`config.mk`:
```
export PLATFORM = asap7
export DESIGN_NAME = serial_word_receiver
export DESIGN_NICKNAME = d
export VERILOG_FILES = /design/src/rtl/serial_word_receiver.sv
export SDC_FILE = /design/constraint.sdc
export NUM_CORES = 1
export LEC_CHECK = 0
export BUFFER_PORTS_ARGS = -buffer_cell BUFx2_ASAP7_75t_R
export CAP_MARGIN = 0
export CORE_ASPECT_RATIO = 1.1
export CORE_MARGIN = 1
export CORE_UTILIZATION = 53
export CORNER = TC
export DETAILED_ROUTE_END_ITERATION = 12
export PLACE_DENSITY = 0.78
export SETUP_SLACK_MARGIN = 15.0
export SYNTH_ARGS = -nofsm -noshare
export SYNTH_HDL_FRONTEND = slang
export SYNTH_SLANG_ARGS = --single-unit
export TNS_END_PERCENT = 30
```
`constraint.sdc`:
```
# times in ps, capacitances in fF
create_clock -name clk -period 415 [get_ports clk]
set_input_delay 62.25 -clock clk [delete_from_list [all_inputs] [get_ports clk]]
set_output_delay 62.25 -clock clk [all_outputs]
set_load 0.5 [all_outputs]
```
`src/rtl/serial_word_receiver.sv`:
```
// serial_word_receiver
//   Collects framed serial bits into WIDTH-bit words and hands each finished
//   word to a parallel consumer through a one-entry output buffer. The shift
//   register and the output buffer are separate, so reception carries on
//   while the consumer stalls.
//
//   Optional feature: define SWR_PARITY_EN to expect one even-parity bit after
//   the data bits. It adds a PARITY state and the parity_err output.
//
//   Handshake: a word is transferred on any rising edge where out_valid=1 and
//   out_ready=1. out_data is stable while out_valid=1. out_ready while
//   out_valid=0 has no effect.
//
// Ports
//   clk        system clock, rising edge
//   rst        asynchronous active-high reset
//   sin        serial data bit, sampled only when sin_valid=1
//   sin_valid  serial strobe
//   frame      marks the first bit of a word (used only when sin_valid=1)
//   out_data   received word (registered)
//   out_valid  out_data holds an unconsumed word
//   out_ready  consumer accepts out_data
//   busy       a word is being received (state != IDLE)
//   overflow   sticky: a completed word was dropped
//   ovf_clr    synchronous clear of overflow (a same-edge set wins)
//   resync     one-cycle pulse: a partial word was discarded by a new frame
//   parity_err (SWR_PARITY_EN only) parity mismatch of the loaded word
module serial_word_receiver #(
    parameter int WIDTH     = 4,
    parameter int MSB_FIRST = 1
) (
    input  logic             clk,
    input  logic             rst,
    input  logic             sin,
    input  logic             sin_valid,
    input  logic             frame,
    output logic [WIDTH-1:0] out_data,
    output logic             out_valid,
    input  logic             out_ready,
    output logic             busy,
    output logic             overflow,
    input  logic             ovf_clr,
    output logic             resync
`ifdef SWR_PARITY_EN
    ,
    output logic             parity_err
`endif
);

    localparam int CNT_W = $clog2(WIDTH + 1);
    localparam logic [CNT_W-1:0] CNT_LAST = CNT_W'(WIDTH - 1);

`ifdef SWR_PARITY_EN
    typedef enum logic [1:0] {ST_IDLE, ST_RECV, ST_PARITY} state_t;
`else
    typedef enum logic [1:0] {ST_IDLE, ST_RECV} state_t;
`endif

    state_t            state_q, state_d;
    logic [WIDTH-1:0]  sr_q, sr_d;
    logic [CNT_W-1:0]  cnt_q, cnt_d;
    logic [WIDTH-1:0]  out_data_q, out_data_d;
    logic              out_valid_q, out_valid_d;
    logic              overflow_q, overflow_d;
    logic              resync_q, resync_d;
`ifdef SWR_PARITY_EN
    logic              parity_err_q, parity_err_d;
    logic              word_perr;
`endif

    logic [WIDTH-1:0]  shifted;
    logic [WIDTH-1:0]  word;
    logic              word_done;

    always_comb begin
        state_d     = state_q;
        sr_d        = sr_q;
        cnt_d       = cnt_q;
        out_data_d  = out_data_q;
        out_valid_d = out_valid_q;
        overflow_d  = overflow_q;
        resync_d    = 1'b0;
        word_done   = 1'b0;
`ifdef SWR_PARITY_EN
        parity_err_d = parity_err_q;
        word_perr    = 1'b0;
`endif

        if (MSB_FIRST != 0) begin
            shifted = {sr_q[WIDTH-2:0], sin};
        end else begin
            shifted = {sin, sr_q[WIDTH-1:1]};
        end
        word = shifted;

        if (sin_valid) begin
            case (state_q)
                ST_IDLE: begin
                    if (frame) begin
                        sr_d    = shifted;
                        cnt_d   = CNT_W'(1);
                        state_d = ST_RECV;
                    end
                end
                ST_RECV: begin
                    sr_d = shifted;
                    if (frame) begin
                        // Stale bits of the abandoned word are shifted out by
                        // the time the new word completes, so no clear needed.
                        cnt_d    = CNT_W'(1);
                        resync_d = 1'b1;
                    end else if (cnt_q == CNT_LAST) begin
`ifdef SWR_PARITY_EN
                        cnt_d   = CNT_W'(WIDTH);
                        state_d = ST_PARITY;
`else
                        cnt_d     = '0;
                        state_d   = ST_IDLE;
                        word_done = 1'b1;
`endif
                    end else begin
                        cnt_d = cnt_q + CNT_W'(1);
                    end
                end
`ifdef SWR_PARITY_EN
                ST_PARITY: begin
                    if (frame) begin
                        sr_d     = shifted;
                        cnt_d    = CNT_W'(1);
                        resync_d = 1'b1;
                        state_d  = ST_RECV;
                    end else begin
                        // Data already complete in sr_q; this bit is parity only.
                        word      = sr_q;
                        word_perr = ^{sr_q, sin};
                        word_done = 1'b1;
                        cnt_d     = '0;
                        state_d   = ST_IDLE;
                    end
                end
`endif
                default: state_d = ST_IDLE;
            endcase
        end

        if (out_valid_q && out_ready) begin
            out_valid_d = 1'b0;
        end
        if (ovf_clr) begin
            overflow_d = 1'b0;
        end
        // A word finishing on the accept edge refills the freed buffer.
        if (word_done) begin
            if (!out_valid_q || out_ready) begin
                out_data_d  = word;
                out_valid_d = 1'b1;
`ifdef SWR_PARITY_EN
                parity_err_d = word_perr;
`endif
            end else begin
                overflow_d = 1'b1;
            end
        end
    end

    always_ff @(posedge clk or posedge rst) begin
        if (rst) begin
            state_q     <= ST_IDLE;
            sr_q        <= '0;
            cnt_q       <= '0;
            out_data_q  <= '0;
            out_valid_q <= 1'b0;
            overflow_q  <= 1'b0;
            resync_q    <= 1'b0;
`ifdef SWR_PARITY_EN
            parity_err_q <= 1'b0;
`endif
        end else begin
            state_q     <= state_d;
            sr_q        <= sr_d;
            cnt_q       <= cnt_d;
            out_data_q  <= out_data_d;
            out_valid_q <= out_valid_d;
            overflow_q  <= overflow_d;
            resync_q    <= resync_d;
`ifdef SWR_PARITY_EN
            parity_err_q <= parity_err_d;
`endif
        end
    end

    assign out_data  = out_data_q;
    assign out_valid = out_valid_q;
    assign overflow  = overflow_q;
    assign resync    = resync_q;
    assign busy      = (state_q != ST_IDLE);
`ifdef SWR_PARITY_EN
    assign parity_err = parity_err_q;
`endif

endmodule

```
`asap7_excerpts/config.mk`:
```
# From asap7/config.mk (excerpt)
# A value set with ?= is a default, which the design's own settings replace.
export DONT_USE_CELLS          = *x1p*_ASAP7* *xp*_ASAP7*
export DONT_USE_CELLS          += SDF* ICG*
export IO_PLACER_H             ?= M4
export IO_PLACER_V             ?= M5
export MIN_ROUTING_LAYER       ?= M2
export MIN_CLK_ROUTING_LAYER   ?= M4
export MAX_ROUTING_LAYER       ?= M7
```
`asap7_excerpts/tech.lef`:
```
# From asap7/lef/asap7_tech_1x_201209.lef (excerpt)
LAYER M2
  TYPE ROUTING ;
  DIRECTION HORIZONTAL ;
  WIDTH 0.018 ;
  PITCH 0.045 0.036 ;
END M2
LAYER M3
  TYPE ROUTING ;
  DIRECTION VERTICAL ;
  PITCH 0.036 ;
  WIDTH 0.018 ;
END M3
LAYER M4
  TYPE ROUTING ;
  DIRECTION HORIZONTAL ;
  PITCH 0.048 ;
  WIDTH 0.024 ;
END M4
LAYER M5
  TYPE ROUTING ;
  DIRECTION VERTICAL ;
  PITCH 0.048 ;
  WIDTH 0.024 ;
END M5
LAYER M6
  TYPE ROUTING ;
  DIRECTION HORIZONTAL ;
  PITCH 0.064 ;
  WIDTH 0.032 ;
END M6
LAYER M7
  TYPE ROUTING ;
  DIRECTION VERTICAL ;
  PITCH 0.064 ;
  WIDTH 0.032 ;
  TYPE ROUTING ;
  DIRECTION VERTICAL ;
END M7
# From asap7/lef/asap7sc7p5t_28_R_1x_220121a.lef (excerpt)
SITE asap7sc7p5t
  CLASS CORE ;
  SIZE 0.054 BY 0.270 ;
END asap7sc7p5t
```
`asap7_excerpts/setRC.tcl`:
```
# From asap7/setRC.tcl (excerpt)
# Resistance in kohm and capacitance in fF, per um of wire. Final timing uses extracted values instead.
set_layer_rc -layer M2 -resistance 4.62311E-02 -capacitance 1.84542E-01
set_layer_rc -layer M3 -resistance 3.63251E-02 -capacitance 1.53955E-01
set_layer_rc -layer M4 -resistance 2.03083E-02 -capacitance 1.89434E-01
set_layer_rc -layer M5 -resistance 1.93005E-02 -capacitance 1.71593E-01
set_layer_rc -layer M6 -resistance 1.18619E-02 -capacitance 1.76146E-01
set_layer_rc -layer M7 -resistance 1.25311E-02 -capacitance 1.47030E-01
set_wire_rc -signal -resistance 3.23151E-02 -capacitance 1.73323E-01
set_wire_rc -clock -resistance 5.13971E-02 -capacitance 1.44549E-01
```
`asap7_excerpts/cells.lib`:
```
/* An excerpt, not the whole library; the values are those that the flow read. Cells: for some kinds
   of gate, the type with the most instances after synthesis. Some cells of the worst setup path
   after synthesis are included. Delay tables are given for some arcs of that path. Of an arc's
   conditions, only those that set its delay on the path are kept. Units and nominal conditions, the
   same in each file, are given once. Everything else is left out. */
/* asap7/lib/NLDM/asap7sc7p5t_AO_RVT_TT_nldm_211120.lib.gz */
library (asap7sc7p5t_AO_RVT_TT_nldm_211120) {
  delay_model : table_lookup;
  capacitive_load_unit (1,ff);
  leakage_power_unit : "1pW";
  time_unit : "1ps";
  voltage_unit : "1V";
  nom_temperature : 25;
  nom_voltage : 0.7;
  operating_conditions (PVT_0P7V_25C) {
    process : 1;
    temperature : 25;
    voltage : 0.7;
  }
  cell (AO21x1_ASAP7_75t_R) {
    area : 0.08748;
    leakage_power () {
      value : 121.333;
    }
    pin (Y) {
      direction : output;
      function : "(A1 * A2) + (B)";
      max_capacitance : 46.08;
    }
    pin (A1) {
      direction : input;
      capacitance : 0.556025;
      rise_capacitance : 0.556025;
      fall_capacitance : 0.547479;
    }
    pin (A2) {
      direction : input;
      capacitance : 0.57002;
      rise_capacitance : 0.57002;
      fall_capacitance : 0.56961;
    }
    pin (B) {
      direction : input;
      capacitance : 0.570737;
      rise_capacitance : 0.56451;
      fall_capacitance : 0.570737;
    }
  }
}
/* asap7/lib/NLDM/asap7sc7p5t_INVBUF_RVT_TT_nldm_220122.lib.gz */
library (asap7sc7p5t_INVBUF_RVT_TT_nldm_211120) {
  cell (INVx1_ASAP7_75t_R) {
    area : 0.04374;
    leakage_power () {
      value : 51.1588;
    }
    pin (Y) {
      direction : output;
      function : "!A";
      max_capacitance : 46.08;
    }
    pin (A) {
      direction : input;
      capacitance : 0.619928;
      rise_capacitance : 0.619928;
      fall_capacitance : 0.619647;
    }
  }
}
/* asap7/lib/NLDM/asap7sc7p5t_OA_RVT_TT_nldm_211120.lib.gz */
library (asap7sc7p5t_OA_RVT_TT_nldm_211120) {
  lu_table_template (delay_template_7x7_x1) {
    variable_1 : input_net_transition;
    variable_2 : total_output_net_capacitance;
  }
  cell (OA21x2_ASAP7_75t_R) {
    area : 0.10206;
    leakage_power () {
      value : 177.822;
    }
    pin (Y) {
      direction : output;
      function : "(A1 * B) + (A2 * B)";
      max_capacitance : 92.16;
    }
    pin (A1) {
      direction : input;
      capacitance : 0.554684;
      rise_capacitance : 0.547145;
      fall_capacitance : 0.554684;
    }
    pin (A2) {
      direction : input;
      capacitance : 0.584891;
      rise_capacitance : 0.583924;
      fall_capacitance : 0.584891;
    }
    pin (B) {
      direction : input;
      capacitance : 0.572654;
      rise_capacitance : 0.572654;
      fall_capacitance : 0.565111;
    }
  }
  cell (OAI22x1_ASAP7_75t_R) {
    area : 0.1458;
    pin (Y) {
      direction : output;
      function : "(!A1 * !A2) + (!B1 * !B2)";
      max_capacitance : 46.08;
      timing () {
        related_pin : "B2";
        timing_sense : negative_unate;
        timing_type : combinational;
        when : "(A1 * A2 * !B1)";
        cell_rise (delay_template_7x7_x1) {
          index_1 ("5, 10, 20, 40, 80, 160, 320");
          index_2 ("0.72, 1.44, 2.88, 5.76, 11.52, 23.04, 46.08");
          values ( \
            "12.1484, 15.0023, 20.6433, 31.8519, 54.1953, 98.7925, 187.894", \
            "13.6319, 16.5151, 22.1972, 33.4078, 55.7746, 100.351, 189.428", \
            "16.9102, 19.8147, 25.4412, 36.6555, 59.0206, 103.505, 192.611", \
            "22.0089, 25.7344, 32.175, 43.4451, 65.5019, 110.032, 199.117", \
            "29.055, 33.9236, 42.5029, 56.3287, 79.2469, 123.9, 212.346", \
            "38.4875, 45.1957, 56.4028, 75.0637, 104.285, 151.54, 240.609", \
            "52.2961, 60.7726, 75.5217, 100.515, 139.479, 201.194, 296.03" \
          );
        }
      }
    }
    pin (A1) {
      direction : input;
      capacitance : 1.07027;
      rise_capacitance : 1.05422;
      fall_capacitance : 1.07027;
    }
    pin (A2) {
      direction : input;
      capacitance : 1.2082;
      rise_capacitance : 1.2082;
      fall_capacitance : 1.20629;
    }
    pin (B1) {
      direction : input;
      capacitance : 0.978748;
      rise_capacitance : 0.977069;
      fall_capacitance : 0.978748;
    }
    pin (B2) {
      direction : input;
      capacitance : 1.12179;
      rise_capacitance : 1.12179;
      fall_capacitance : 1.1063;
    }
  }
}
/* asap7/lib/NLDM/asap7sc7p5t_SEQ_RVT_TT_nldm_220123.lib */
library (asap7sc7p5t_SEQ_RVT_TT_nldm_220123) {
  lu_table_template (delay_template_7x7) {
    variable_1 : input_net_transition;
    variable_2 : total_output_net_capacitance;
  }
  cell (DFFASRHQNx1_ASAP7_75t_R) {
    area : 0.37908;
    leakage_power () {
      value : 288.555;
    }
    pin (QN) {
      direction : output;
      function : "IQN";
      max_capacitance : 46.08;
      timing () {
        related_pin : "CLK";
        timing_sense : non_unate;
        timing_type : rising_edge;
        cell_fall (delay_template_7x7) {
          index_1 ("5, 10, 20, 40, 80, 160, 320");
          index_2 ("0.72, 1.44, 2.88, 5.76, 11.52, 23.04, 46.08");
          values ( \
            "52.3163, 58.133, 67.2161, 80.6453, 102.26, 141.037, 216.121", \
            "54.0278, 59.8579, 68.9454, 82.3745, 103.994, 142.767, 217.848", \
            "57.3852, 63.2169, 72.3062, 85.7377, 107.359, 146.133, 221.215", \
            "63.0432, 68.8819, 77.9739, 91.4094, 113.046, 151.79, 226.828", \
            "71.2421, 77.1001, 86.1947, 99.6339, 121.274, 160.028, 235.072", \
            "82.509, 88.3227, 97.4044, 110.844, 132.466, 171.227, 246.26", \
            "97.6352, 103.419, 112.47, 125.896, 147.549, 186.348, 261.403" \
          );
        }
      }
    }
    pin (CLK) {
      direction : input;
      capacitance : 0.462899;
      rise_capacitance : 0.462899;
      fall_capacitance : 0.461096;
    }
    pin (D) {
      direction : input;
      capacitance : 0.561679;
      rise_capacitance : 0.561679;
      fall_capacitance : 0.558755;
    }
    pin (RESETN) {
      direction : input;
      capacitance : 0.73979;
      rise_capacitance : 0.73979;
      fall_capacitance : 0.737324;
    }
    pin (SETN) {
      direction : input;
      capacitance : 1.07945;
      rise_capacitance : 1.07724;
      fall_capacitance : 1.07945;
    }
    ff (IQN,IQNN) {
      clear : "!SETN";
      clocked_on : "CLK";
      next_state : "!D";
      preset : "!RESETN";
    }
  }
}
/* asap7/lib/NLDM/asap7sc7p5t_SIMPLE_RVT_TT_nldm_211120.lib.gz */
library (asap7sc7p5t_SIMPLE_RVT_TT_nldm_211120) {
  lu_table_template (delay_template_7x7_x1) {
    variable_1 : input_net_transition;
    variable_2 : total_output_net_capacitance;
  }
  cell (AND5x2_ASAP7_75t_R) {
    area : 0.2916;
    pin (Y) {
      direction : output;
      function : "(A * B * C * D * E)";
      max_capacitance : 368.64;
      timing () {
        related_pin : "E";
        timing_sense : positive_unate;
        timing_type : combinational;
        cell_rise (delay_template_7x7_x1) {
          index_1 ("5, 10, 20, 40, 80, 160, 320");
          index_2 ("5.76, 11.52, 23.04, 46.08, 92.16, 184.32, 368.64");
          values ( \
            "49.6507, 62.7399, 86.5214, 132.417, 223.635, 405.928, 770.311", \
            "50.8171, 63.9418, 87.6989, 133.59, 224.82, 407.121, 771.498", \
            "52.7088, 65.8344, 89.598, 135.497, 226.704, 409.009, 773.393", \
            "55.7327, 68.8504, 92.6101, 138.512, 229.746, 412.02, 776.404", \
            "60.1443, 73.3997, 97.2791, 143.204, 234.438, 416.721, 781.101", \
            "66.0025, 79.4502, 103.484, 149.594, 240.946, 423.158, 787.526", \
            "72.7798, 86.6897, 111.044, 157.17, 248.643, 431.323, 795.487" \
          );
        }
      }
    }
    pin (A) {
      direction : input;
      capacitance : 0.997415;
      rise_capacitance : 0.99156;
      fall_capacitance : 0.997415;
    }
    pin (B) {
      direction : input;
      capacitance : 0.948971;
      rise_capacitance : 0.948971;
      fall_capacitance : 0.914831;
    }
    pin (C) {
      direction : input;
      capacitance : 0.977818;
      rise_capacitance : 0.977818;
      fall_capacitance : 0.94302;
    }
    pin (D) {
      direction : input;
      capacitance : 0.947618;
      rise_capacitance : 0.947618;
      fall_capacitance : 0.90668;
    }
    pin (E) {
      direction : input;
      capacitance : 0.934934;
      rise_capacitance : 0.934934;
      fall_capacitance : 0.895598;
    }
  }
}
```
* Use of the excerpt's cells after synthesis *
instances and area
  cell                           count  area (um^2)
  DFFASRHQNx1                    14     5.307
  INVx1                          14     0.612
  OA21x2                         7      0.714
  AO21x1                         5      0.437
  AND5x2                         1      0.292
  OAI22x1                        1      0.146
  types not in the excerpt (11)  20     1.954
  total                          62     9.462

* Slew, load and delay along the worst setup path after synthesis *
OpenSTA, ideal clock, no wires.

launch
  path type = register to register
  clock arrival at the launching flip-flop = 0.0 ps

arc by arc
  cell         pins       edges         slew at the input (ps)  output load (fF)  cell delay (ps)  output arrival (ps)
  DFFASRHQNx1  CLK -> QN  rise -> fall  0.0                     4.66              73.8             73.8
  NOR2x2       A -> Y     fall -> rise  49.5                    2.64              21.0             94.8
  AND5x2       E -> Y     rise -> rise  24.3                    6.05              54.0             148.8
  INVx1        A -> Y     rise -> fall  36.4                    2.10              20.0             168.7
  OAI22x1      B2 -> Y    fall -> rise  22.4                    0.56              16.9             185.6

end of the path
  arrival time = 185.6 ps
  data required time = 386.5 ps
  slack = 200.9 ps

==> flow_summary.toml <==
[outcome]
status = "completed"

[yosys]
synth_ff_type = "DFFASRHQNx1"
ys_seq_elements = 14
synthTopCellsByCount = "DFFASRHQNx1 (14), INVx1 (14), OA21x2 (7), AO21x1 (5), NAND2x1 (5)"
synthArstFlopShare_pct = 100.0
yosysTopAreaCellShare_pct = 56.09
syn_inst = 62
synthesis.area_um2 = 9.462
synth_cell_types = 17
synth_seq_area_share_pct = 56.09
synth_top_cell_by_area = "DFFASRHQNx1"
yosys-top-cells-area = "DFFASRHQNx1 (56%), OA21x2 (7.6%), INVx1 (6.5%)"
ys_warn_count = 1
syn_avg_cell_area_um2 = 0.1526

[timing]
fin_skew_ps = 2.827
max_slew_margin_pct = 64.41
finalWorstSetupSlack_ps = 177.2
holdWs_ps = 23.75
hold_viol = 0
min_period_ps = 237.8
tightest_slew_ps = 113.9
finalCritPeriodShare_pct = 57.31
drv_slew = 0
final-setup-viol-count = 0
tns_ps = 0
rsz0062_at_grt = "no"
fmax_mhz = 4205

[pwr]
cellLeakagePower_uw = 0.007362
cellPowerDensity_nw_per_um2 = 10820
ir_drop_uv = 2282

[clock_tree]
cts-buffers-inserted = 3
clk_path_buf_depth = 2
cts_tree = "done"
cts_resized = 0
cts_sinks = 14
root_buffer = "BUFx2"
insertion_delay_ps = 42
cts_setup_buffers = 0
clk_pin_slew_ps = 25
htreeDepth = 1
postCtsHoldBufs = 0

[drt]
drtIter0Drc = 7
vias = 592
ant_nets = 0
detail_route.wl_per_cell_um = 1.171
routed_wl_um = 144
route.detailed.drc = 0
via_per_inst = 4.813
drt-pass1-iter-count = 2

[layout]
final_area_um2 = 12.22
seq_area_um2 = 5.307
fin_nets = 99
multi_input_area_um2 = 3.339
syn_to_final_growth_pct = 29.13
drive_gt1_share_pct = 31.87
antennaDiodeCount = 0
final_cells = 123
fillers = 88

[global_routing]
grt.total_usage_pct = 5.402
grt_pass1_vias = 619
grt_max_degree = 15
grt_pass1_wl_um = 253
overflow = 0

[run]
maxCapViolCount = 0

[setup_path]
crit_type = "flop to output pin"
worst-path-max-fanout = 4
crit_required_ps = 353
rrSetupSlack_ps = 190
critPathArrivalTime_ps = 176
critPathLaunchType = "flop"
worstSetupEndpointType = "output pin"

[worst_hold_path]
hold_path_class = "input port to flop"

[place]
port_buffers = 14
place_area_um2 = 11.82
placed_cells = 119
dp_slack_ps = 193.8
place_hpwl_um = 115.6
gp_congestion = 0.4874

[die]
die_w_um = 6.028
pin_count = 15
coreArea_um2 = 17.26
dieArea_um2 = 38.77
die_y_um = 6.431
initial_core_util_pct = 54.81
row_count = 16
-- final timing paths --
check	from	to	cells after the start
max	state_q[0]	busy	2
min	ovf_clr	overflow	2
max reg2reg	state_q[0]	out_data[2]	4
min reg2reg	overflow	overflow	1
max in group asynchronous	rst	cnt_q[0]	2
min in group asynchronous	rst	resync	2
-- worst max-delay path, stage by stage, from the launching register on --
cell and delay, ps:
DFFASRHQNx1 84, INVx1 26, BUFx2 23
-- flip-flops by register name, indices dropped and copies added, names as in the netlist --
signal and cells:
resync 1, sr_q 3, out_data 4, out_valid 1, cnt_q 3, state_q 1, overflow 1
-- report_power, final --
part           total, uW  switching (uW)  internal, uW
sequential          60.0            8.42          51.6
combinational       43.9            20.4          23.6
clock               28.2            12.8          15.4
-- layout by cell type, fill, tap and decap left out, drive strengths merged, types with 2 or more instances in the layout --
cell       netlist  layout
OA21             7       7
TIEHI            1      14
NOR2             3       3
DFFASRHQN       14      14
AOI21            4       4
BUF              2      18
AND3             2       2
AO21             5       5
INV             14      14
NAND2            6       6
-- routing by layer --
metal / global-route usage, % / routed length, um / share of wire (%)
M7: 0 / 0 / 0
M6: 0 / 0 / 0
M3: 10.28 / 70 / 49
M4: 3.146 / 17 / 12
M5: 2.759 / 7 / 4.9
M2: 10.61 / 49 / 34
-- layout make-up --
class / instances / area share, %
Timing Repair Buffer: 14 / 8.353
Inverter: 14 / 5.012
Sequential cell: 14 / 43.44
Multi-Input combinational cell: 31 / 27.33
Clock buffer: 4 / 3.222
Tap cell: 32 / 7.637
Tie cell: 14 / 5.012
-- metrics by stage --
step | util [%] | total power (uW)
after floorplan | - | 92.75
after global placement | 68.50 | 104.2
after detailed placement | 68.50 | 105.4
after CTS | 70.78 | 133.2
after global routing | 70.78 | 137.9
final | 70.78 | 132.2
-- cell families after synthesis --
logic type	Yosys count	share of synthesized area, %
AOI/OAI and AO/OA	18	19.88
buffers and inverters	16	8.166
DFF	14	56.09
other	1	0.4622
and+or+nand+nor	13	15.41
(Power assumes the default switching activity.)
